The PDK used here is IHP SG13G2 with a modified .lib file: the timing, capacitance and power values were changed, while the .lef, .gds and wire RC files are unchanged. All results below are for the modified .lib, and differ from what the original PDK gives.

--- src/rtl/select_scheduler.sv ---
// select_scheduler: round-robin, credit-gated packet dispatcher for the demux select channel (optional SELECT_SCHEDULER_STATS_EN adds pkt_count)
module select_scheduler #(
  parameter int NUM_STREAMS = 4,
  parameter int MAX_CREDITS = 8,
  localparam int CW = $clog2(MAX_CREDITS + 1),
  localparam int IW = $clog2(NUM_STREAMS)
) (
  input  logic                      clk,
  input  logic                      rst,
  input  logic                      enable,
  input  logic [NUM_STREAMS-1:0]    out_enable,
  input  logic [NUM_STREAMS-1:0]    credit_return,
  output logic                      select_valid,
  input  logic                      select_ready,
  output logic [IW-1:0]             select_data,
  output logic [NUM_STREAMS*CW-1:0] credits,
  output logic                      credit_overflow,
  output logic                      busy
`ifdef SELECT_SCHEDULER_STATS_EN
  ,
  output logic [NUM_STREAMS*32-1:0] pkt_count
`endif
);
  typedef enum logic {IDLE, OFFER} state_t;
  state_t state_q, state_d;
  logic [IW-1:0] data_q, data_d, ptr_q, ptr_d, start, win;
  logic [CW-1:0] cred_q [NUM_STREAMS];
  logic [CW-1:0] cred_d [NUM_STREAMS];
  logic ovf_q, ovf_d, hs, found;
  logic [NUM_STREAMS-1:0] consume, elig;
  // credit bookkeeping, round-robin search and offer state; after a handshake the search sees post-consume credits
  always_comb begin
    hs = state_q == OFFER && select_ready;
    ovf_d = ovf_q;
    for (int i = 0; i < NUM_STREAMS; i++) begin
      consume[i] = hs && data_q == IW'(i);
      cred_d[i] = cred_q[i] - CW'(consume[i]) + CW'(credit_return[i]);
      if (credit_return[i] && !consume[i] && cred_q[i] == CW'(MAX_CREDITS)) begin
        cred_d[i] = cred_q[i];
        ovf_d = 1'b1;
      end
      elig[i] = out_enable[i] && (hs ? cred_d[i] : cred_q[i]) != '0;
    end
    start = hs ? (data_q == IW'(NUM_STREAMS - 1) ? '0 : data_q + IW'(1)) : ptr_q;
    found = 1'b0;
    win = '0;
    for (int j = NUM_STREAMS - 1; j >= 0; j--) begin
      if (elig[(int'(start) + j) % NUM_STREAMS]) begin
        found = 1'b1;
        win = IW'((int'(start) + j) % NUM_STREAMS);
      end
    end
    ptr_d = hs ? start : ptr_q;
    state_d = state_q;
    data_d = data_q;
    if (state_q == IDLE || hs) begin
      state_d = (enable && found) ? OFFER : IDLE;
      data_d = (enable && found) ? win : data_q;
    end
  end
  // state, offer and credit registers
  always_ff @(posedge clk) begin
    if (rst) begin
      state_q <= IDLE;
      data_q <= '0;
      ptr_q <= '0;
      ovf_q <= 1'b0;
      for (int i = 0; i < NUM_STREAMS; i++) cred_q[i] <= CW'(MAX_CREDITS);
    end else begin
      state_q <= state_d;
      data_q <= data_d;
      ptr_q <= ptr_d;
      ovf_q <= ovf_d;
      for (int i = 0; i < NUM_STREAMS; i++) cred_q[i] <= cred_d[i];
    end
  end
  // flatten credit counters onto the output bus
  always_comb begin
    credits = '0;
    for (int i = 0; i < NUM_STREAMS; i++) credits[i*CW +: CW] = cred_q[i];
  end
  assign select_valid = state_q == OFFER;
  assign busy = state_q == OFFER;
  assign select_data = data_q;
  assign credit_overflow = ovf_q;
`ifdef SELECT_SCHEDULER_STATS_EN
  logic [31:0] pkt_q [NUM_STREAMS];
  logic [31:0] pkt_d [NUM_STREAMS];
  // per-output handshake counters, wrapping at 2^32
  always_comb begin
    pkt_count = '0;
    for (int i = 0; i < NUM_STREAMS; i++) begin
      pkt_d[i] = pkt_q[i] + 32'(consume[i]);
      pkt_count[i*32 +: 32] = pkt_q[i];
    end
  end
  // statistics registers
  always_ff @(posedge clk) begin
    for (int i = 0; i < NUM_STREAMS; i++) pkt_q[i] <= rst ? '0 : pkt_d[i];
  end
`endif
endmodule

--- config.mk ---
export PLATFORM = ihp-sg13g2
export DESIGN_NAME = select_scheduler
export DESIGN_NICKNAME = d
export VERILOG_FILES = /design/src/rtl/select_scheduler.sv
export SDC_FILE = /design/constraint.sdc
export NUM_CORES = 1
export LEC_CHECK = 0
export BUFFER_PORTS_ARGS = -buffer_cell sg13g2_buf_2
export CAP_MARGIN = 20
export CORE_UTILIZATION = 40
export DETAILED_ROUTE_END_ITERATION = 6
export GPL_ROUTABILITY_DRIVEN = 0
export LIB_FILES = /design/modified/sg13g2_stdcell_typ_1p20V_25C.lib
export REMOVE_ABC_BUFFERS = 1
export SLEW_MARGIN = 5
export SYNTH_ARGS = -nofsm -noshare
export SYNTH_HDL_FRONTEND = slang
export SYNTH_SLANG_ARGS = --single-unit
--- constraint.sdc ---
create_clock -name clk -period 3.5 [get_ports clk]
set_clock_uncertainty 0.1 [all_clocks]
set_input_delay 0.7 -clock clk [delete_from_list [all_inputs] [get_ports clk]]
set_output_delay 0.7 -clock clk [all_outputs]
set_load 0.01 [all_outputs]
--- ihp-sg13g2_excerpts/config.mk ---
# Some lines of ihp-sg13g2/config.mk
# The design's config.mk overrides what is set with ?=.
export DONT_USE_CELLS += \
sg13g2_lgcp_1 \
sg13g2_sighold \
sg13g2_slgcp_1 \
sg13g2_dfrbp_2
export IO_PLACER_V ?= Metal2
export IO_PLACER_H ?= Metal3
export MIN_ROUTING_LAYER    ?= Metal2
export MAX_ROUTING_LAYER    ?= Metal5
--- ihp-sg13g2_excerpts/tech.lef ---
# Some lines of ihp-sg13g2/lef/sg13g2_tech.lef
LAYER Metal2
  TYPE ROUTING ;
  DIRECTION VERTICAL ;
  PITCH 0.48 ;
  WIDTH 0.20 ;
END Metal2
LAYER Metal3
  TYPE ROUTING ;
  DIRECTION HORIZONTAL ;
  PITCH 0.42 ;
  WIDTH 0.20 ;
END Metal3
LAYER Metal4
  TYPE ROUTING ;
  DIRECTION VERTICAL ;
  PITCH 0.48 ;
  WIDTH 0.20 ;
END Metal4
LAYER Metal5
  TYPE ROUTING ;
  DIRECTION HORIZONTAL ;
  PITCH 0.42 ;
  WIDTH 0.20 ;
END Metal5
# Some lines of ihp-sg13g2/lef/sg13g2_stdcell.lef
SITE CoreSite
  CLASS CORE ;
  SIZE 0.48 BY 3.78 ;
END CoreSite
--- ihp-sg13g2_excerpts/setRC.tcl ---
# Some lines of ihp-sg13g2/setRC.tcl
# kohm/um and pF/um, for estimates until the routed wires are extracted.
set_layer_rc -layer Metal2 -resistance 2.53519E-03 -capacitance 1.69121E-04
set_layer_rc -layer Metal3 -resistance 1.54329E-03 -capacitance 1.82832E-04
set_layer_rc -layer Metal4 -resistance 6.31424E-04 -capacitance 1.66454E-04
set_layer_rc -layer Metal5 -resistance 6.84051E-04 -capacitance 8.57431E-05
set_wire_rc -signal -resistance 2.07259E-03 -capacitance 1.73072E-04
set_wire_rc -clock -resistance 2.48603E-03 -capacitance 1.44812E-04
--- ihp-sg13g2_excerpts/modified/cells.lib ---
/* Modified .lib (not the original IHP SG13G2 values) */
/* Excerpt of the modified library that the flow read. It holds, for a selection of cell families,
   the type with the most instances after synthesis (run 1). Some cells of the worst setup path
   after layout (run 1) are included. Delay tables are given for some arcs of that path, cut to the
   rows and columns near its slews and loads. Where several tables fit an arc's edges, the slowest
   sets its delay; tables that set no delay on this path are left out. The other tables are samples,
   cut to their first index points. Everything else is left out. */
/* /design/modified/sg13g2_stdcell_typ_1p20V_25C.lib (modified) */
library (sg13g2_stdcell_typ_1p20V_25C) {
  delay_model : table_lookup;
  capacitive_load_unit (1,pf);
  leakage_power_unit : "1pW";
  time_unit : "1ns";
  voltage_unit : "1V";
  input_threshold_pct_fall : 50;
  input_threshold_pct_rise : 50;
  nom_voltage : 1.2;
  output_threshold_pct_fall : 50;
  output_threshold_pct_rise : 50;
  slew_lower_threshold_pct_fall : 20;
  slew_lower_threshold_pct_rise : 20;
  slew_upper_threshold_pct_fall : 80;
  slew_upper_threshold_pct_rise : 80;
  power_lut_template (POWER_7x7ds1) {
    variable_1 : input_transition_time;
    variable_2 : total_output_net_capacitance;
  }
  lu_table_template (TIMING_DELAY_7x7ds1) {
    variable_1 : input_net_transition;
    variable_2 : total_output_net_capacitance;
  }
  power_lut_template (passive_POWER_7x1ds1) {
    variable_1 : input_transition_time;
  }
  cell (sg13g2_a21oi_1) {
    area : 9.072;
    cell_leakage_power : 114.477;
    pin (Y) {
      direction : "output";
      function : "!((A1*A2)+B1)";
      internal_power () {
        related_pin : "B1";
        rise_power (POWER_7x7ds1) {
          index_1 ("0.0186, 0.0966, 0.174");
          index_2 ("0.001, 0.0234, 0.039");
          values ( \
            "0.00182997, 0.00219508, 0.0021614", \
            "0.00178146, 0.00199201, 0.0020312", \
            "0.00190712, 0.00192954, 0.0019781" \
          );
        }
      }
    }
    pin (A1) {
      direction : "input";
      capacitance : 0.00367698;
    }
    pin (A2) {
      direction : "input";
      capacitance : 0.00372038;
    }
    pin (B1) {
      direction : "input";
      capacitance : 0.00351151;
    }
  }
  cell (sg13g2_a221oi_1) {
    area : 14.5152;
    pin (Y) {
      direction : "output";
      function : "!((A1*A2)+(B1*B2)+C1)";
      timing () {
        related_pin : "B2";
        timing_sense : negative_unate;
        timing_type : combinational;
        when : "(A1 * !A2 * B1 * !C1)";
        cell_rise (TIMING_DELAY_7x7ds1) {
          index_1 ("0.0186, 0.0966");
          index_2 ("0.001, 0.0234, 0.039");
          values ( \
            "0.0751352, 0.21483, 0.310907", \
            "0.0953869, 0.236313, 0.332623" \
          );
        }
      }
    }
    pin (A1) {
      direction : "input";
      capacitance : 0.00361919;
    }
    pin (A2) {
      direction : "input";
      capacitance : 0.00366301;
    }
    pin (B1) {
      direction : "input";
      capacitance : 0.00356793;
    }
    pin (B2) {
      direction : "input";
      capacitance : 0.00368512;
    }
    pin (C1) {
      direction : "input";
      capacitance : 0.0034842;
    }
  }
  cell (sg13g2_and2_1) {
    area : 9.072;
    cell_leakage_power : 144.491;
    pin (X) {
      direction : "output";
      function : "(A*B)";
      timing () {
        related_pin : "B";
        timing_sense : positive_unate;
        timing_type : combinational;
        cell_rise (TIMING_DELAY_7x7ds1) {
          index_1 ("0.0186, 0.0966");
          index_2 ("0.0234, 0.039, 0.0648");
          values ( \
            "0.155075, 0.20346, 0.282953", \
            "0.19027, 0.238717, 0.318243" \
          );
        }
      }
    }
    pin (A) {
      direction : "input";
      capacitance : 0.00287309;
    }
    pin (B) {
      direction : "input";
      capacitance : 0.00286582;
    }
  }
  cell (sg13g2_buf_1) {
    area : 7.2576;
    cell_leakage_power : 93.7694;
    pin (X) {
      direction : "output";
      function : "A";
      timing () {
        related_pin : "A";
        timing_sense : positive_unate;
        timing_type : combinational;
        cell_rise (TIMING_DELAY_7x7ds1) {
          index_1 ("0.0966, 0.174");
          index_2 ("0.0234, 0.039");
          values ( \
            "0.162659, 0.210234", \
            "0.186149, 0.233634" \
          );
        }
      }
    }
    pin (A) {
      direction : "input";
      capacitance : 0.00237656;
    }
  }
  cell (sg13g2_dfrbpq_1) {
    area : 48.9888;
    cell_leakage_power : 331.835;
    pin (Q) {
      direction : "output";
      function : "IQ";
      timing () {
        related_pin : "CLK";
        timing_sense : non_unate;
        timing_type : rising_edge;
        cell_rise (TIMING_DELAY_7x7ds1) {
          index_1 ("0.0186, 0.0966, 0.174");
          index_2 ("0.001, 0.0234, 0.039");
          values ( \
            "0.182885, 0.259221, 0.3099", \
            "0.226843, 0.303851, 0.354667", \
            "0.256876, 0.333742, 0.384545" \
          );
        }
      }
    }
    pin (CLK) {
      direction : "input";
      capacitance : 0.00288047;
      internal_power () {
        rise_power (passive_POWER_7x1ds1) {
          index_1 ("0.0186, 0.0966, 0.174");
          values ( \
            "0.0125934, 0.012153, 0.0121831" \
          );
        }
      }
    }
    pin (D) {
      direction : "input";
      capacitance : 0.0014764;
    }
    pin (RESET_B) {
      direction : "input";
      capacitance : 0.00529013;
    }
    ff (IQ,IQN) {
      clear : "RESET_B'";
      clocked_on : "CLK";
      next_state : "D";
    }
  }
  cell (sg13g2_inv_1) {
    area : 5.4432;
    cell_leakage_power : 55.4428;
    pin (Y) {
      direction : "output";
      function : "!(A)";
      timing () {
        related_pin : "A";
        timing_sense : negative_unate;
        timing_type : combinational;
        cell_rise (TIMING_DELAY_7x7ds1) {
          index_1 ("0.0186, 0.0966");
          index_2 ("0.001, 0.0234, 0.039");
          values ( \
            "0.0193308, 0.0798031, 0.120449", \
            "0.0374434, 0.119736, 0.162001" \
          );
        }
      }
    }
    pin (A) {
      direction : "input";
      capacitance : 0.00332624;
    }
  }
  cell (sg13g2_mux2_1) {
    area : 18.144;
    cell_leakage_power : 140.413;
    pin (X) {
      direction : "output";
      function : "(!S*A0)+(S*A1)";
      timing () {
        related_pin : "A0";
        timing_sense : positive_unate;
        timing_type : combinational;
        cell_rise (TIMING_DELAY_7x7ds1) {
          index_1 ("0.0186, 0.0966, 0.174");
          index_2 ("0.001, 0.0234");
          values ( \
            "0.0637652, 0.120764", \
            "0.0924288, 0.149696", \
            "0.111934, 0.169922" \
          );
        }
      }
    }
    pin (A0) {
      direction : "input";
      capacitance : 0.00339227;
    }
    pin (A1) {
      direction : "input";
      capacitance : 0.00351922;
    }
    pin (S) {
      direction : "input";
      capacitance : 0.00616138;
    }
  }
  cell (sg13g2_nand2_1) {
    area : 7.2576;
    cell_leakage_power : 50.3723;
    pin (Y) {
      direction : "output";
      function : "!(A*B)";
    }
    pin (A) {
      direction : "input";
      capacitance : 0.00274163;
    }
    pin (B) {
      direction : "input";
      capacitance : 0.00282921;
    }
  }
  cell (sg13g2_nand3b_1) {
    area : 12.7008;
    pin (Y) {
      direction : "output";
      function : "!(!A_N*B*C)";
      timing () {
        related_pin : "B";
        timing_sense : negative_unate;
        timing_type : combinational;
        cell_rise (TIMING_DELAY_7x7ds1) {
          index_1 ("0.0186, 0.0966, 0.174");
          index_2 ("0.001, 0.0234, 0.039");
          values ( \
            "0.0215905, 0.0690014, 0.101132", \
            "0.0422075, 0.101092, 0.134081", \
            "0.053493, 0.126921, 0.163262" \
          );
        }
      }
    }
    pin (A_N) {
      direction : "input";
      capacitance : 0.00211143;
    }
    pin (B) {
      direction : "input";
      capacitance : 0.00282444;
    }
    pin (C) {
      direction : "input";
      capacitance : 0.00284035;
    }
  }
  cell (sg13g2_nor2_1) {
    area : 7.2576;
    cell_leakage_power : 63.0219;
    pin (Y) {
      direction : "output";
      function : "!(A+B)";
      timing () {
        related_pin : "A";
        timing_sense : negative_unate;
        timing_type : combinational;
        cell_rise (TIMING_DELAY_7x7ds1) {
          index_1 ("0.0186, 0.0966, 0.174");
          index_2 ("0.001, 0.0234, 0.039");
          values ( \
            "0.0331388, 0.136604, 0.20753", \
            "0.0518324, 0.161192, 0.232356", \
            "0.0619897, 0.182645, 0.254717" \
          );
        }
      }
      internal_power () {
        related_pin : "B";
        rise_power (POWER_7x7ds1) {
          index_1 ("0.0186, 0.0966, 0.174");
          index_2 ("0.001, 0.0234, 0.039");
          values ( \
            "0.00266232, 0.00316028, 0.00316326", \
            "0.00256289, 0.00285839, 0.00290072", \
            "0.00274655, 0.00283202, 0.00285472" \
          );
        }
      }
    }
    pin (A) {
      direction : "input";
      capacitance : 0.00331434;
    }
    pin (B) {
      direction : "input";
      capacitance : 0.00318178;
    }
  }
  cell (sg13g2_o21ai_1) {
    area : 9.072;
    cell_leakage_power : 92.4472;
    pin (Y) {
      direction : "output";
      function : "!((A1+A2)*B1)";
      timing () {
        related_pin : "B1";
        timing_sense : negative_unate;
        timing_type : combinational;
        when : "(!A1 * A2)";
        cell_fall (TIMING_DELAY_7x7ds1) {
          index_1 ("0.0186, 0.0966, 0.174");
          index_2 ("0.001, 0.0234");
          values ( \
            "0.0268686, 0.11037", \
            "0.0451605, 0.145116", \
            "0.0548737, 0.174819" \
          );
        }
      }
    }
    pin (A1) {
      direction : "input";
      capacitance : 0.00364127;
    }
    pin (A2) {
      direction : "input";
      capacitance : 0.00360785;
    }
    pin (B1) {
      direction : "input";
      capacitance : 0.0034664;
    }
  }
  cell (sg13g2_or2_1) {
    area : 9.072;
    cell_leakage_power : 110.299;
    pin (X) {
      direction : "output";
      function : "(A+B)";
      timing () {
        related_pin : "A";
        timing_sense : positive_unate;
        timing_type : combinational;
        cell_rise (TIMING_DELAY_7x7ds1) {
          index_1 ("0.0186, 0.0966, 0.174");
          index_2 ("0.001, 0.0234, 0.039");
          values ( \
            "0.05073, 0.110107, 0.149197", \
            "0.0841774, 0.144025, 0.183163", \
            "0.105747, 0.166378, 0.205478" \
          );
        }
      }
    }
    pin (A) {
      direction : "input";
      capacitance : 0.00316;
    }
    pin (B) {
      direction : "input";
      capacitance : 0.00294031;
    }
  }
  cell (sg13g2_tiehi) {
    area : 7.2576;
    cell_leakage_power : 58.6468;
    pin (L_HI) {
      direction : "output";
      function : "1";
    }
  }
  cell (sg13g2_xnor2_1) {
    area : 14.5152;
    cell_leakage_power : 107.122;
    pin (Y) {
      direction : "output";
      function : "!(A^B)";
      timing () {
        related_pin : "A";
        timing_sense : non_unate;
        timing_type : combinational;
        cell_rise (TIMING_DELAY_7x7ds1) {
          index_1 ("0.0186, 0.0966");
          index_2 ("0.001, 0.0234, 0.039");
          values ( \
            "0.0391652, 0.134219, 0.19897", \
            "0.0589952, 0.15738, 0.222393" \
          );
        }
      }
    }
    pin (A) {
      direction : "input";
      capacitance : 0.00730833;
    }
    pin (B) {
      direction : "input";
      capacitance : 0.0066148;
    }
  }
}
(results with the modified .lib)
======== Word level (Yosys, flattened, before mapping) ========
Memories as Yosys holds them, arrays and structs flattened.
Cells that the tools add are included.
word-level totals
  bits in registers ....................... 6
  latch bits .............................. 0
  RAM bits ................................ 16
  ROM bits ................................ 0
  input port bits ......................... 12
  output and inout bits ................... 21
  word-level logic and storage cells ...... 110
  memories ................................ 1
memories
  name    words  width  rd ports  clocked after memory_dff  write ports  line  source
  cred_q  4      4      4         0                         4            27    logic [CW-1:0] cred_q [NUM_STREAMS];
operators by class
  $add $sub $neg .......................... 12
  multiply operators ...................... 0
  divide/modulo/power cells ............... 0
  magnitude comparators ................... 4
  eq/ne operators ......................... 7
  shift operators ......................... 0
  muxes and demuxes ....................... 41
  bitwise operators ....................... 8
  reductions and logical operators ........ 33
operator list
  kind                 number
  $mux 4               12
  $reduce_bool 4->1    5
  $mux 1               19
  $logic_and 1x1->1    18
  $add 4x1->4          4
  $eq 4x4->1 const B   4
  $sub 4x1->4          4
  $lt 3x4->1 const B   3
  $mux 2               6
  $bmux 1 s2           4
  $reduce_or 2->1      3
  $add 2x1->2 const B  2
  $add 2x2->2 const B  2
  $eq 2x2->1 const B   2
  $logic_not 1->1      4
  $or 1x1->1           4
  $and 1x1->1 const A  3
  $lt 2x3->1 const B   1
  $eq 2x1->1 const B   1
  $logic_not 2->1      1
  $reduce_and 2->1     1
  $logic_or 1x1->1     1
  $not 1->1            1

======== Logic depth before layout (Yosys ltp) ========
Gate-level depths: netlist (run 1).
  word-level depth ........................ 18
  mapped depth ............................ 10

======== Worst setup path after synthesis (run 1) ========
No wires, ideal clock.
  kind .................................... in2reg
  from .................................... input select_ready
  to ...................................... register data_q[0], in the netlist select_data[0]
  setup time .............................. 146 ps
  arrival time ............................ 1559 ps
  data required time ...................... 3254 ps
  path slack .............................. 1695 ps
  stages .................................. 8
  buffers on the path ..................... 0
  cells stage by stage .................... nand4_1 -> o21ai_1 -> nand4_1 -> a221oi_1 -> nand4_1 -> o21ai_1 -> nand3b_1 -> o21ai_1
on the way
  longest elaborated chain between the ends .. 18
ends and longest elaborated chain
  what                                                                  line  source
  start, declared                                                       14    input logic select_ready,
  $logic_and 1x1->1 *                                                   33    hs = state_q == OFFER && select_ready;
  parallel branches: the longest is 17 deep, another holds $sub 4x1->4  --
  end signal, assigned                                                  71    data_q <= data_d;
  end, declared                                                         26    logic [IW-1:0] data_q, data_d, ptr_q, ptr_d, start, win;
Mark *: on every way between the ends. The select of a mux whose other input is x is not followed.
A chain may end at the register's enable or synchronous reset.

======== Worst setup path after layout (run 1) ========
  from .................................... input select_ready
  to ...................................... register data_q[1], in the netlist select_data[1]
The elaborated chain is that of the path after synthesis.

======== Cells and area after synthesis (run 1), for the excerpt's cell types ========
cells by type
  cell type         number  total area (um2)
  nor2_1            37      268.5
  dfrbpq_1          22      1077.8
  a21oi_1           18      163.3
  o21ai_1           17      154.2
  nand2_1           14      101.6
  a221oi_1          12      174.2
  inv_1             10      54.4
  xnor2_1           8       116.1
  and2_1            8       72.6
  or2_1             6       54.4
  buf_1             5       36.3
  mux2_1            4       72.6
  nand3b_1          3       38.1
  tiehi             1       7.3
  other types (16)  75      809.0
  all cells         240     3200.4

======== Slew, load and delay along the final worst setup path (run 1) ========
With extracted wires. A load is pins plus wire; the timer also models wire resistance, so a delay can differ from the table's value at that load.
launch
  kind .................................... in2reg
  arrival at the input port ............... 0.7000 ns
arcs
  cell type  timing arc  edges         input wire delay (ns)  input slew (ns)  fanout  load (pF)  arc delay (ns)
  buf_2      A -> X      rise -> rise  0.0001                 0.0002           8       0.0286     0.0972
  and2_1     B -> X      rise -> rise  0.0001                 0.0730           7       0.0294     0.1979
  buf_1      A -> X      rise -> rise  0.0002                 0.1410           8       0.0383     0.2212
  a21oi_1    A1 -> Y     rise -> fall  0.0005                 0.1761           4       0.0178     0.1274
  o21ai_1    A2 -> Y     fall -> rise  0.0001                 0.0996           2       0.0091     0.1306
  a21oi_1    A2 -> Y     rise -> fall  0.0001                 0.1132           1       0.0053     0.0679
  a221oi_1   B2 -> Y     fall -> rise  0.0000                 0.0414           5       0.0277     0.2476
  o21ai_1    A1 -> Y     rise -> fall  0.0006                 0.2783           2       0.0096     0.1374
  nand3b_1   B -> Y      fall -> rise  0.0001                 0.0896           1       0.0067     0.0551
  o21ai_1    B1 -> Y     rise -> fall  0.0001                 0.0495           1       0.0020     0.0379
end of the path
  arrival time ............................ 2.0222 ns
  data required time ...................... 3.4798 ns
  path slack .............................. 1.4576 ns

(results with the modified .lib)
==> results of run 1 <==
==> critical path, delay by kind of cell <==
family / cells / cell delay (ps)
AOI/OAI and AO/OA: 6 / 760
and+or+nand+nor: 2 / 260
buffers and inverters: 2 / 320
==> registers in the layout, summed over array words and instances, names as in the netlist <==
register	flops
ptr_q	2
credit_overflow	1
cred_q	16
select_data	2
busy	1
==> cells by family after synthesis <==
group,count (synthesis)
AO/OA/AOI/OAI,53
XOR/XNOR,13
buffers and inverters,21
flip-flops,22
multiplexers,4
other,1
AND/OR/NAND/NOR,126
==> routing by layer <==
metal | GRT usage (%) | share of wire (%)
Metal3 | 9.34 | 45
Metal4 | 0 | 3.3
Metal5 | 0 | 0
Metal2 | 14.7 | 51
==> cell type report <==
| cell class | count | area (um2) |
|---|---|---|
| Multi-Input combinational cell | 196 | 1950 |
| Sequential cell | 22 | 1080 |
| Fill cell | 495 | 4010 |
| Tie cell | 22 | 160 |
| Timing Repair Buffer | 44 | 377 |
| Clock buffer | 7 | 90.7 |
| Inverter | 10 | 54.4 |
==> layout by cell type (no fill, tap or decap) <==
cell type   n
nand3b_1    3
nor3_1     11
a22oi_1     5
nand2b_1   10
and4_1      1
mux2_1      4
or2_1       6
nor2_1     37
buf_4       5
nand3_1     6
buf_1      12
nand4_1     7
nor4_1      5
buf_2      34
dfrbpq_1   22
nand2_1    14
or4_1       3
tiehi      22
xnor2_1     8
a221oi_1   12
nor2b_1     8
or3_1       3
and2_1      8
inv_1      10
nor3_2      1
and3_1      3
xor2_1      5
o21ai_1    17
a21oi_1    18
a21o_1      1
==> power breakdown <==
| group | switching [uW] | internal [uW] |
|---|---|---|
| combinational | 57.5 | 42.1 |
| clock | 62.0 | 70.6 |
| sequential | 8.17 | 395 |
==> metrics by stage <==
step                      area, um2  utilization, %
after floorplan                3250               -
after global placement         3620            46.9
after detailed placement       3620            46.9
after CTS                      3710            48.1
after global routing           3710            48.1
final                          3710            48.1
==> final timing paths <==
| path | endpoint | from | cells after the start | slack (ps) |
|---|---|---|---|---|
| worst max-delay path | select_data[1]$_SDFFE_PP0P_ | select_ready | 10 | 1460 |
| worst min-delay path | credit_overflow$_SDFFE_PP0P_ | credit_overflow$_SDFFE_PP0P_ | 2 | 230 |
| worst max register to register | select_data[1]$_SDFFE_PP0P_ | busy$_SDFFE_PP0P_ | 10 | 1610 |
| worst min register to register | credit_overflow$_SDFFE_PP0P_ | credit_overflow$_SDFFE_PP0P_ | 2 | 230 |
==> results.txt, run 1 <==
clk buf depth = 2
Initial Utilization = 41.5%
post-synthesis compound-gate area fraction = 17.5%
Root Buffer = buf_4
largest net degree at the start of global routing = 9
Overflow after GRT = 0
top_reg_cell synth = dfrbpq_1
Worst VDD drop = 0.00295 V
First DRT Iteration DRCs = 89
area grow syn2layout = 16.0%
Mapped Cells = 240
clock latency on the worst-skew pair = 220 ps
clk slew on worst S/H paths = 50 ps
total die area = 0.0155 mm2
CP Data Required Time = 3480 ps
Finished Layout Cells = 301
worst relative slew slack = 87.3%
startpoint type of the worst setup path = input pin
hold_buf cts = 0
post-synthesis sequential area ratio = 33.7%
simple-gate share of the synthesized area = 35.4%
drt pass-1 iters = 4
Post-Syn Area per Cell = 13.3 um2
Post-CTS Resized = 0
RSZ-0062 raised after global routing = false
Core Rows = 23
placed insts = 294
Final Critical Period = 2040 ps
antenna violations before repair = 0
WHS = 226 ps
Synth Cell Area = 0.00320 mm2
WL Metal4 = 215 um
wl on Metal2 = 3320 um
antenna cells = 0
pre-CTS setup slack = 1250 ps
pwr dens = 171 mW/mm2
synth top area cells = dfrbpq_1, nor2_1, a221oi_1, a21oi_1, o21ai_1
Worst path slowest cell = a221oi_1
I/O pin cnt = 33
Total Power = 635 uW
maximum fanout along the worst path = 8
number of global-route vias before repair = 1787
LEAKAGE = 0.251 uW
Vias = 1821
wire per inst = 21.4 um
cells along the critical path = buf_2 > and2_1 > buf_1 > a21oi_1 > o21ai_1 > a21oi_1 > a221oi_1 > o21ai_1 > nand3b_1 > o21ai_1
Pins Over Slew Limit = 0
Setup Buffers After CTS = 0
top-area cell type share of the netlist area = 33.7%
Max-Cap Viols = 0
pins over their fanout limit = 0
fmax = 490 MHz
CTS tree = built
Slew @ Worst Pin = 318 ps
HPWL Detailed = 5120 um
post-synth cell types = 30
Antenna Nets Post-Route = 0
final worst setup slack = 1460 ps
count leader, synth = nor2_1
chip height = 124 um
endpoints failing setup = 0
final net count = 313
ratio of cells with drive above 1 in the final layout = 13.3%
H-tree Lvls = 2
first-pass GRT wire length = 10600 um
CP dominant cell by count = o21ai_1
vias per cell = 6.05
Die Wd = 124 um
Setup crit end kind = flop
Buffers on Ports = 32
Yosys top cell by area = dfrbpq_1
largest family of logic cells by synthesized area = simple AND/OR/NAND/NOR gates
status = complete, no violations
Sink Count = 22
number of synthesis warnings = 1
Inserted Clock Buffers = 5
Final Cycle Share = 58.4%
arrival time worst endpoint = 2020 ps
DRC violations left = 0
Worst path max stage delay = 250 ps
WL final = 6440 um
most frequent cells after synthesis = nor2_1, dfrbpq_1, a21oi_1
worst hold-check path type = flop to flop
mux contribution to synthesized area = 2.27%
# Taps = 0
Crit Path Class = input pin to flop
gr usage total = 5.85%
Setup Total Neg Slack = 0 ps
Core Area = 0.00772 mm2
XOR/XNOR share of the synthesized area = 5.90%
Hold Violations, Final = 0
Routed Metal3 length = 2910 um
#FFs+latches synth = 22
Note: power is estimated with default switching activity, not from simulation.
==> inputs of run 2 (changes only) <==
==> constraint.sdc (replaced) <==
create_clock -name clk -period 2 [get_ports clk]
set_clock_uncertainty 0.1 [all_clocks]
set_input_delay 0.4 -clock clk [delete_from_list [all_inputs] [get_ports clk]]
set_output_delay 0.4 -clock clk [all_outputs]
set_load 0.01 [all_outputs]
(results with the modified .lib)
==> run 2 against run 1 <==
Non-clock buffer count increased by 1; critical endpoint is now select_data[0]$_SDFFE_PP0P_; sequential share of layout area decreased by 0.057 points; largest cell class unchanged; worst hold slack improved by 10 ps; highest routed layer unchanged; power increased by 75%.
==> results.txt, run 2 (synthesized netlist as in run 1, its figures left out) <==
Crit Path Class = flop to flop
fillcell total = 513 (+3.6%)
# Taps = 0 (unchanged)
final net count = 314 (+0.32%)
HPWL Detailed = 5080 um (-0.75%)
source of the critical timing path = select_data[1]$_SDFFE_PP0P_
Antenna Nets Post-Route = 0 (unchanged)
launch point of the worst reg-to-reg path = select_data[1]$_SDFFE_PP0P_
area of placed instances = 0.00363 mm2 (+0.20%)
Pins Over Slew Limit = 0 (unchanged)
arrival time worst endpoint = 1630 ps (-390 ps)
startpoint type of the worst setup path = flop
Reg with most FFs = cred_q
Initial Utilization = 41.5% (unchanged)
top layer in use = Metal4
total die area = 0.0155 mm2 (unchanged)
drt pass-1 iters = 4 (unchanged)
Vias = 1798 (-1.3%)
Sink Count = 22 (unchanged)
Setup Buffers After CTS = 0 (unchanged)
status = complete, no violations
vias per cell = 5.95 (-1.6%)
antenna cells = 0 (unchanged)
fmax = 605 MHz
Final Critical Period = 1650 ps
hold_sp = credit_overflow$_SDFFE_PP0P_
WL final = 6450 um (+0.11%)
Setup crit end kind = flop
Setup Total Neg Slack = 0 ps (unchanged)
CP Data Required Time = 1980 ps (-1500 ps)
endpoints failing setup = 0 (unchanged)
Slew @ Worst Pin = 286 ps (-31.7 ps)
Root Buffer = buf_4
Core Area = 0.00772 mm2 (unchanged)
Die Wd = 124 um (unchanged)
Post-CTS Resized = 0 (unchanged)
ratio of cells with drive above 1 in the final layout = 13.2% (-0.044 points)
worst hold-check path type = flop to flop
Worst VDD drop = 0.00207 V (-30%)
clk buf depth = 2 (unchanged)
Core Rows = 23 (unchanged)
Buffers on Ports = 32 (unchanged)
clk slew on worst S/H paths = 50 ps (about the same)
Finished Layout Cells = 302 (+0.33%)
H-tree Lvls = 2 (unchanged)
Total Power = 1110 uW (+75%)
worst relative slew slack = 88.6% (+1.3 points)
pwr dens = 298 mW/mm2 (+74%)
LEAKAGE = 0.248 uW (-1.4%)
DRC violations left = 0 (unchanged)
wl on Metal2 = 3480 um (+5.0%)
Overflow after GRT = 0 (unchanged)
Final Instance Area = 0.00372 mm2 (+0.20%)
final core occ = 48.2% (+0.094 points)
WL Metal4 = 160 um (-26%)
gr usage total = 5.85% (unchanged)
clock latency on the worst-skew pair = 220 ps (about the same)
chip height = 124 um (unchanged)
CTS tree = built
commonest cells after routing, fill and taps aside = nor2_1, buf_2, dfrbpq_1, tiehi, a21oi_1
Hold Violations, Final = 0 (unchanged)
Final Cycle Share = 82.6%
largest net degree at the start of global routing = 9 (unchanged)
max FFs per register = 16 (unchanged)
I/O pin cnt = 33 (unchanged)
number of global-route vias before repair = 1829 (+2.4%)
maximum fanout along the worst path = 6 (-2)
Max-Cap Viols = 0 (unchanged)
antenna violations before repair = 0 (unchanged)
placed insts = 295 (+0.34%)
Routed Metal3 length = 2810 um (-3.6%)
wire per inst = 21.4 um (-0.22%)
pins over their fanout limit = 0 (unchanged)
Inserted Clock Buffers = 5 (unchanged)
area grow syn2layout = 16.3%
hold_buf cts = 0 (unchanged)
First DRT Iteration DRCs = 101 (+13%)
first-pass GRT wire length = 10600 um (unchanged)
commonest non-fill, non-tap cell in the layout = nor2_1
RSZ-0062 raised after global routing = false
## run 2: worst paths after layout
path	end	slack [ps]	cells past startpoint
hold reg to reg	credit_overflow$_SDFFE_PP0P_	240	2
setup / recovery	select_data[0]$_SDFFE_PP0P_	350	9
hold / removal	credit_overflow$_SDFFE_PP0P_	240	2
setup reg to reg	select_data[0]$_SDFFE_PP0P_	350	9
## run 2: final cells by class
class / count / area [um2] / area share (%)
multi-input combinational: 196 / 1950 / 52.5
sequential: 22 / 1080 / 29.0
timing repair buffer: 45 / 385 / 10.3
tie: 22 / 160 / 4.29
clock buffer: 7 / 90.7 / 2.44
inverter: 10 / 54.4 / 1.46
## run 2: layer usage
layer,GRT usage (%),vias to the layer above
Metal1,-,972
Metal2,15.0,795
Metal3,9.14,31
Metal4,0,0
Metal5,0,-
## run 2: metrics by stage
stage | hold WS, ps | setup WS, ps
global placement | 215 | 231
global route | 254 | 207
floorplan | 206 | 448
CTS | 240 | 356
finish | 236 | 348
detailed placement | 222 | 207
## run 2: where the power goes
part | switching (uW) | internal, uW
combinational | 96.9 | 73.9
sequential | 17.7 | 691
clock | 107 | 123
## run 2: critical path, stage by stage (launching register included)
cell and delay (ps):
dfrbpq_1 260, buf_1 190, inv_1 150, nor4_1 270, or4_1 140, nand4_1 130, nand2_1 80, a21oi_1 50
o21ai_1 90, o21ai_1 60
==> inputs of run 3 (changes only) <==
--- a/config.mk
+++ b/config.mk
@@ -5,6 +5,7 @@
 export SDC_FILE = /design/constraint.sdc
 export NUM_CORES = 1
 export LEC_CHECK = 0
+export ABC_AREA = 1
 export BUFFER_PORTS_ARGS = -buffer_cell sg13g2_buf_2
 export CAP_MARGIN = 20
 export CORE_UTILIZATION = 40
==> constraint.sdc (replaced) <==
create_clock -name clk -period 1.7 [get_ports clk]
set_clock_uncertainty 0.1 [all_clocks]
set_input_delay 0.34 -clock clk [delete_from_list [all_inputs] [get_ports clk]]
set_output_delay 0.34 -clock clk [all_outputs]
set_load 0.01 [all_outputs]
(results with the modified .lib)
==> run 3 against run 2 <==
Cell area rose by 11%; register-to-register slack got worse by 240 ps; wire length rose by 1.7%; critical path depth rose by 9; core utilization rose by 5.3 points; worst hold slack got worse by 65 ps; flip-flop and latch count did not move; non-clock buffer count rose by 29; setup slack got worse by 240 ps; area after synthesis rose by 0.11%; critical path type unchanged; largest power group unchanged.
==> results.txt, run 3 <==
drt pass-1 iters = 5 (+1)
Yosys top cell by area = dfrbpq_1
wire per inst = 17.9 um (-16%)
Crit Path Class = flop to flop
max FFs per register = 16 (unchanged)
status = complete, no violations
cells along the critical path = nand2_2 > nor2b_2 > nand3_1 > buf_8 > xnor2_1 > nand2_2 > nand2_2 > nand2b_1 > nand2_2 > nor2_2 > nand2_2 > nand3_1 > nand2_1 > nor2_2 > nand2_2 > nand3_1 > buf_1 > a21oi_1
HPWL Detailed = 5270 um (+3.7%)
Final Critical Period = 1590 ps (-60.5 ps)
clk slew on worst S/H paths = 50 ps (about the same)
Multi-input gate area = 0.00196 mm2 (+0.56%)
r2r endpoint = busy$_SDFFE_PP0P_
Pins Over Slew Limit = 0 (unchanged)
startpoint type of the worst setup path = flop
LEAKAGE = 0.223 uW (-10%)
largest net degree at the start of global routing = 9 (unchanged)
wl on Metal2 = 3780 um (+8.5%)
maximum fanout along the worst path = 6 (unchanged)
Core Area = 0.00772 mm2 (unchanged)
CTS tree = built
WL final = 6560 um (+1.7%)
Final Instance Area = 0.00413 mm2 (+11%)
Post-Syn Area per Cell = 11.9 um2 (-11%)
count leader, synth = nand2_1
Worst VDD drop = 0.00438 V (+110%)
final worst setup slack = 108 ps (-239 ps)
Routed Metal3 length = 2620 um (-6.8%)
top_reg_cell synth = dfrbpq_1
first-pass GRT wire length = 10400 um (-2.2%)
synth top area cells = dfrbpq_1, nand2_1, nand3_1, inv_1, a21oi_1
Synth Cell Area = 0.00320 mm2 (+0.11%)
commonest cells after routing, fill and taps aside = nand2_1, nand3_1, buf_1
Root Buffer = buf_4
Core Rows = 23 (unchanged)
Worst path max stage delay = 240 ps (-30 ps)
number of synthesis warnings = 1 (unchanged)
area of placed instances = 0.00386 mm2 (+6.4%)
Mapped Cells = 269 (+12%)
#FFs+latches synth = 22 (unchanged)
clk buf depth = 2 (unchanged)
worst relative slew slack = 91.6% (+3.0 points)
top-area cell type share of the netlist area = 33.6% (-0.040 points)
launch point of the worst reg-to-reg path = busy$_SDFFE_PP0P_
DRC violations left = 0 (unchanged)
Reg with most FFs = cred_q
fmax = 628 MHz (+3.8%)
antenna violations before repair = 0 (unchanged)
pwr dens = 531 mW/mm2 (+78%)
Inserted Clock Buffers = 5 (unchanged)
vias per cell = 5.15 (-13%)
Setup crit end kind = flop
clock latency on the worst-skew pair = 220 ps (about the same)
fillcell total = 499 (-2.7%)
CP dominant cell by count = nand2_2
ratio of cells with drive above 1 in the final layout = 23.0% (+9.7 points)
pins over their fanout limit = 0 (unchanged)
Slew @ Worst Pin = 210 ps (-75.7 ps)
Antenna Nets Post-Route = 0 (unchanged)
post-synth cell types = 27 (-10%)
endpoints failing setup = 0 (unchanged)
gr usage total = 5.79% (-0.065 points)
antenna cells = 0 (unchanged)
Sink Count = 22 (unchanged)
Hold Violations, Final = 0 (unchanged)
I/O pin cnt = 33 (unchanged)
chip height = 125 um (about the same)
# Taps = 0 (unchanged)
Die Wd = 125 um (about the same)
CP Data Required Time = 1680 ps (-300 ps)
worst hold-check path type = input pin to flop
WL Metal4 = 165 um (+3.1%)
Initial Utilization = 41.5% (+0.047 points)
hold_sp = rst
most frequent cells after synthesis = nand2_1, nand3_1, inv_1
Setup Total Neg Slack = 0 ps (unchanged)
FF-to-FF path depth = 18 (+9)
total die area = 0.0155 mm2 (about the same)
hold path depth = 2 (unchanged)
arrival time worst endpoint = 1570 ps (-60 ps)
post-synthesis sequential area ratio = 33.6% (-0.040 points)
Buffers on Ports = 32 (unchanged)
First DRT Iteration DRCs = 64 (-37%)
number of global-route vias before repair = 1856 (+1.5%)
Vias = 1885 (+4.8%)
Final Cycle Share = 93.6% (+11 points)
H-tree Lvls = 2 (unchanged)
Max-Cap Viols = 0 (unchanged)
Overflow after GRT = 0 (unchanged)
pre-CTS setup slack = -53.2 ps (-260 ps)
RSZ-0062 raised after global routing = true
commonest non-fill, non-tap cell in the layout = nand2_1
sequential cell area = 0.00108 mm2 (+0.51%)
Min-Delay Endpoint = cred_q[0][2]$_SDFF_PP0_
R2R Setup Slk = 110 ps (-240 ps)
area grow syn2layout = 28.8%
Worst path slowest cell = dfrbpq_2
final net count = 378 (+20%)
-- run 3: cell count changes after synthesis, moves of 8 or more --
cell,delta
nand2_2,+8
o21ai_1,-14
inv_1,+22
nor2_1,-17
a221oi_1,-11
nand3_1,+37
nand2_1,+55
and2_1,-8
-- run 3: per-layer routing --
layer   track usage [%]  share of wire, %
Metal2             15.3                58
Metal5                0                 0
Metal4                0               2.5
Metal3             8.71                40
-- run 3: metrics by stage --
step,total power (uW),std cells,utilization (%),hold WS (ps)
floorplan,1580,285,-,218
global placement,1860,352,50.1,203
detailed placement,1870,352,50.1,207
CTS,2150,359,51.2,164
global route,2340,366,53.5,167
finish,2190,366,53.5,171
-- run 3: critical path, delay by kind of cell, from the launching register on --
kind	cells	cell delay (ps)
flops	1	240
buf+inv	2	220
compound gates	1	40
simple gates	14	760
xor+xnor	1	80
-- run 3: final cells by class --
type / instances / area share (%)
clock buffer: 7 / 2.20
inverter: 33 / 4.48
multi-input combinational: 208 / 47.6
sequential: 22 / 26.2
tie: 22 / 3.87
timing repair buffer: 74 / 15.6
-- run 3: cells by family (layout without fill, tap and decap cells) --
kind of cell | count (synthesis) | after routing | synth area share [%]
flops | 22 | 22 | 33.6
simple gates | 169 | 169 | 44.5
other cells | 1 | 22 | 0.227
buf+inv | 38 | 114 | 7.25
xor+xnor | 16 | 16 | 7.25
compound gates | 23 | 23 | 7.13
-- run 3: repair_timing --
item                       CTS  global route
setup endpoints to repair    0             3
setup buffers                0             7
hold buffers                 0             0
gates resized for setup      0            29
-- run 3: how the worst max path moves through the flow --
stage                                      from                     endpoint  slack [ps]  cells after the start
finish                        busy$_SDFFE_PP0P_            busy$_SDFFE_PP0P_         110                     18
floorplan                          select_ready  select_data[0]$_SDFFE_PP0P_          90                     19
global placement                   select_ready  select_data[0]$_SDFFE_PP0P_         -50                     21
CTS                 select_data[0]$_SDFFE_PP0P_  select_data[0]$_SDFFE_PP0P_          60                     19
global route                  busy$_SDFFE_PP0P_  select_data[0]$_SDFFE_PP0P_         -20                     18
detailed placement                 select_ready            busy$_SDFFE_PP0P_         -50                     19
-- run 3: power breakdown --
part / total [uW] / internal [uW] / switching, uW
clock: 273 / 145 / 127
combinational: 870 / 428 / 442
sequential: 1050 / 956 / 93.6
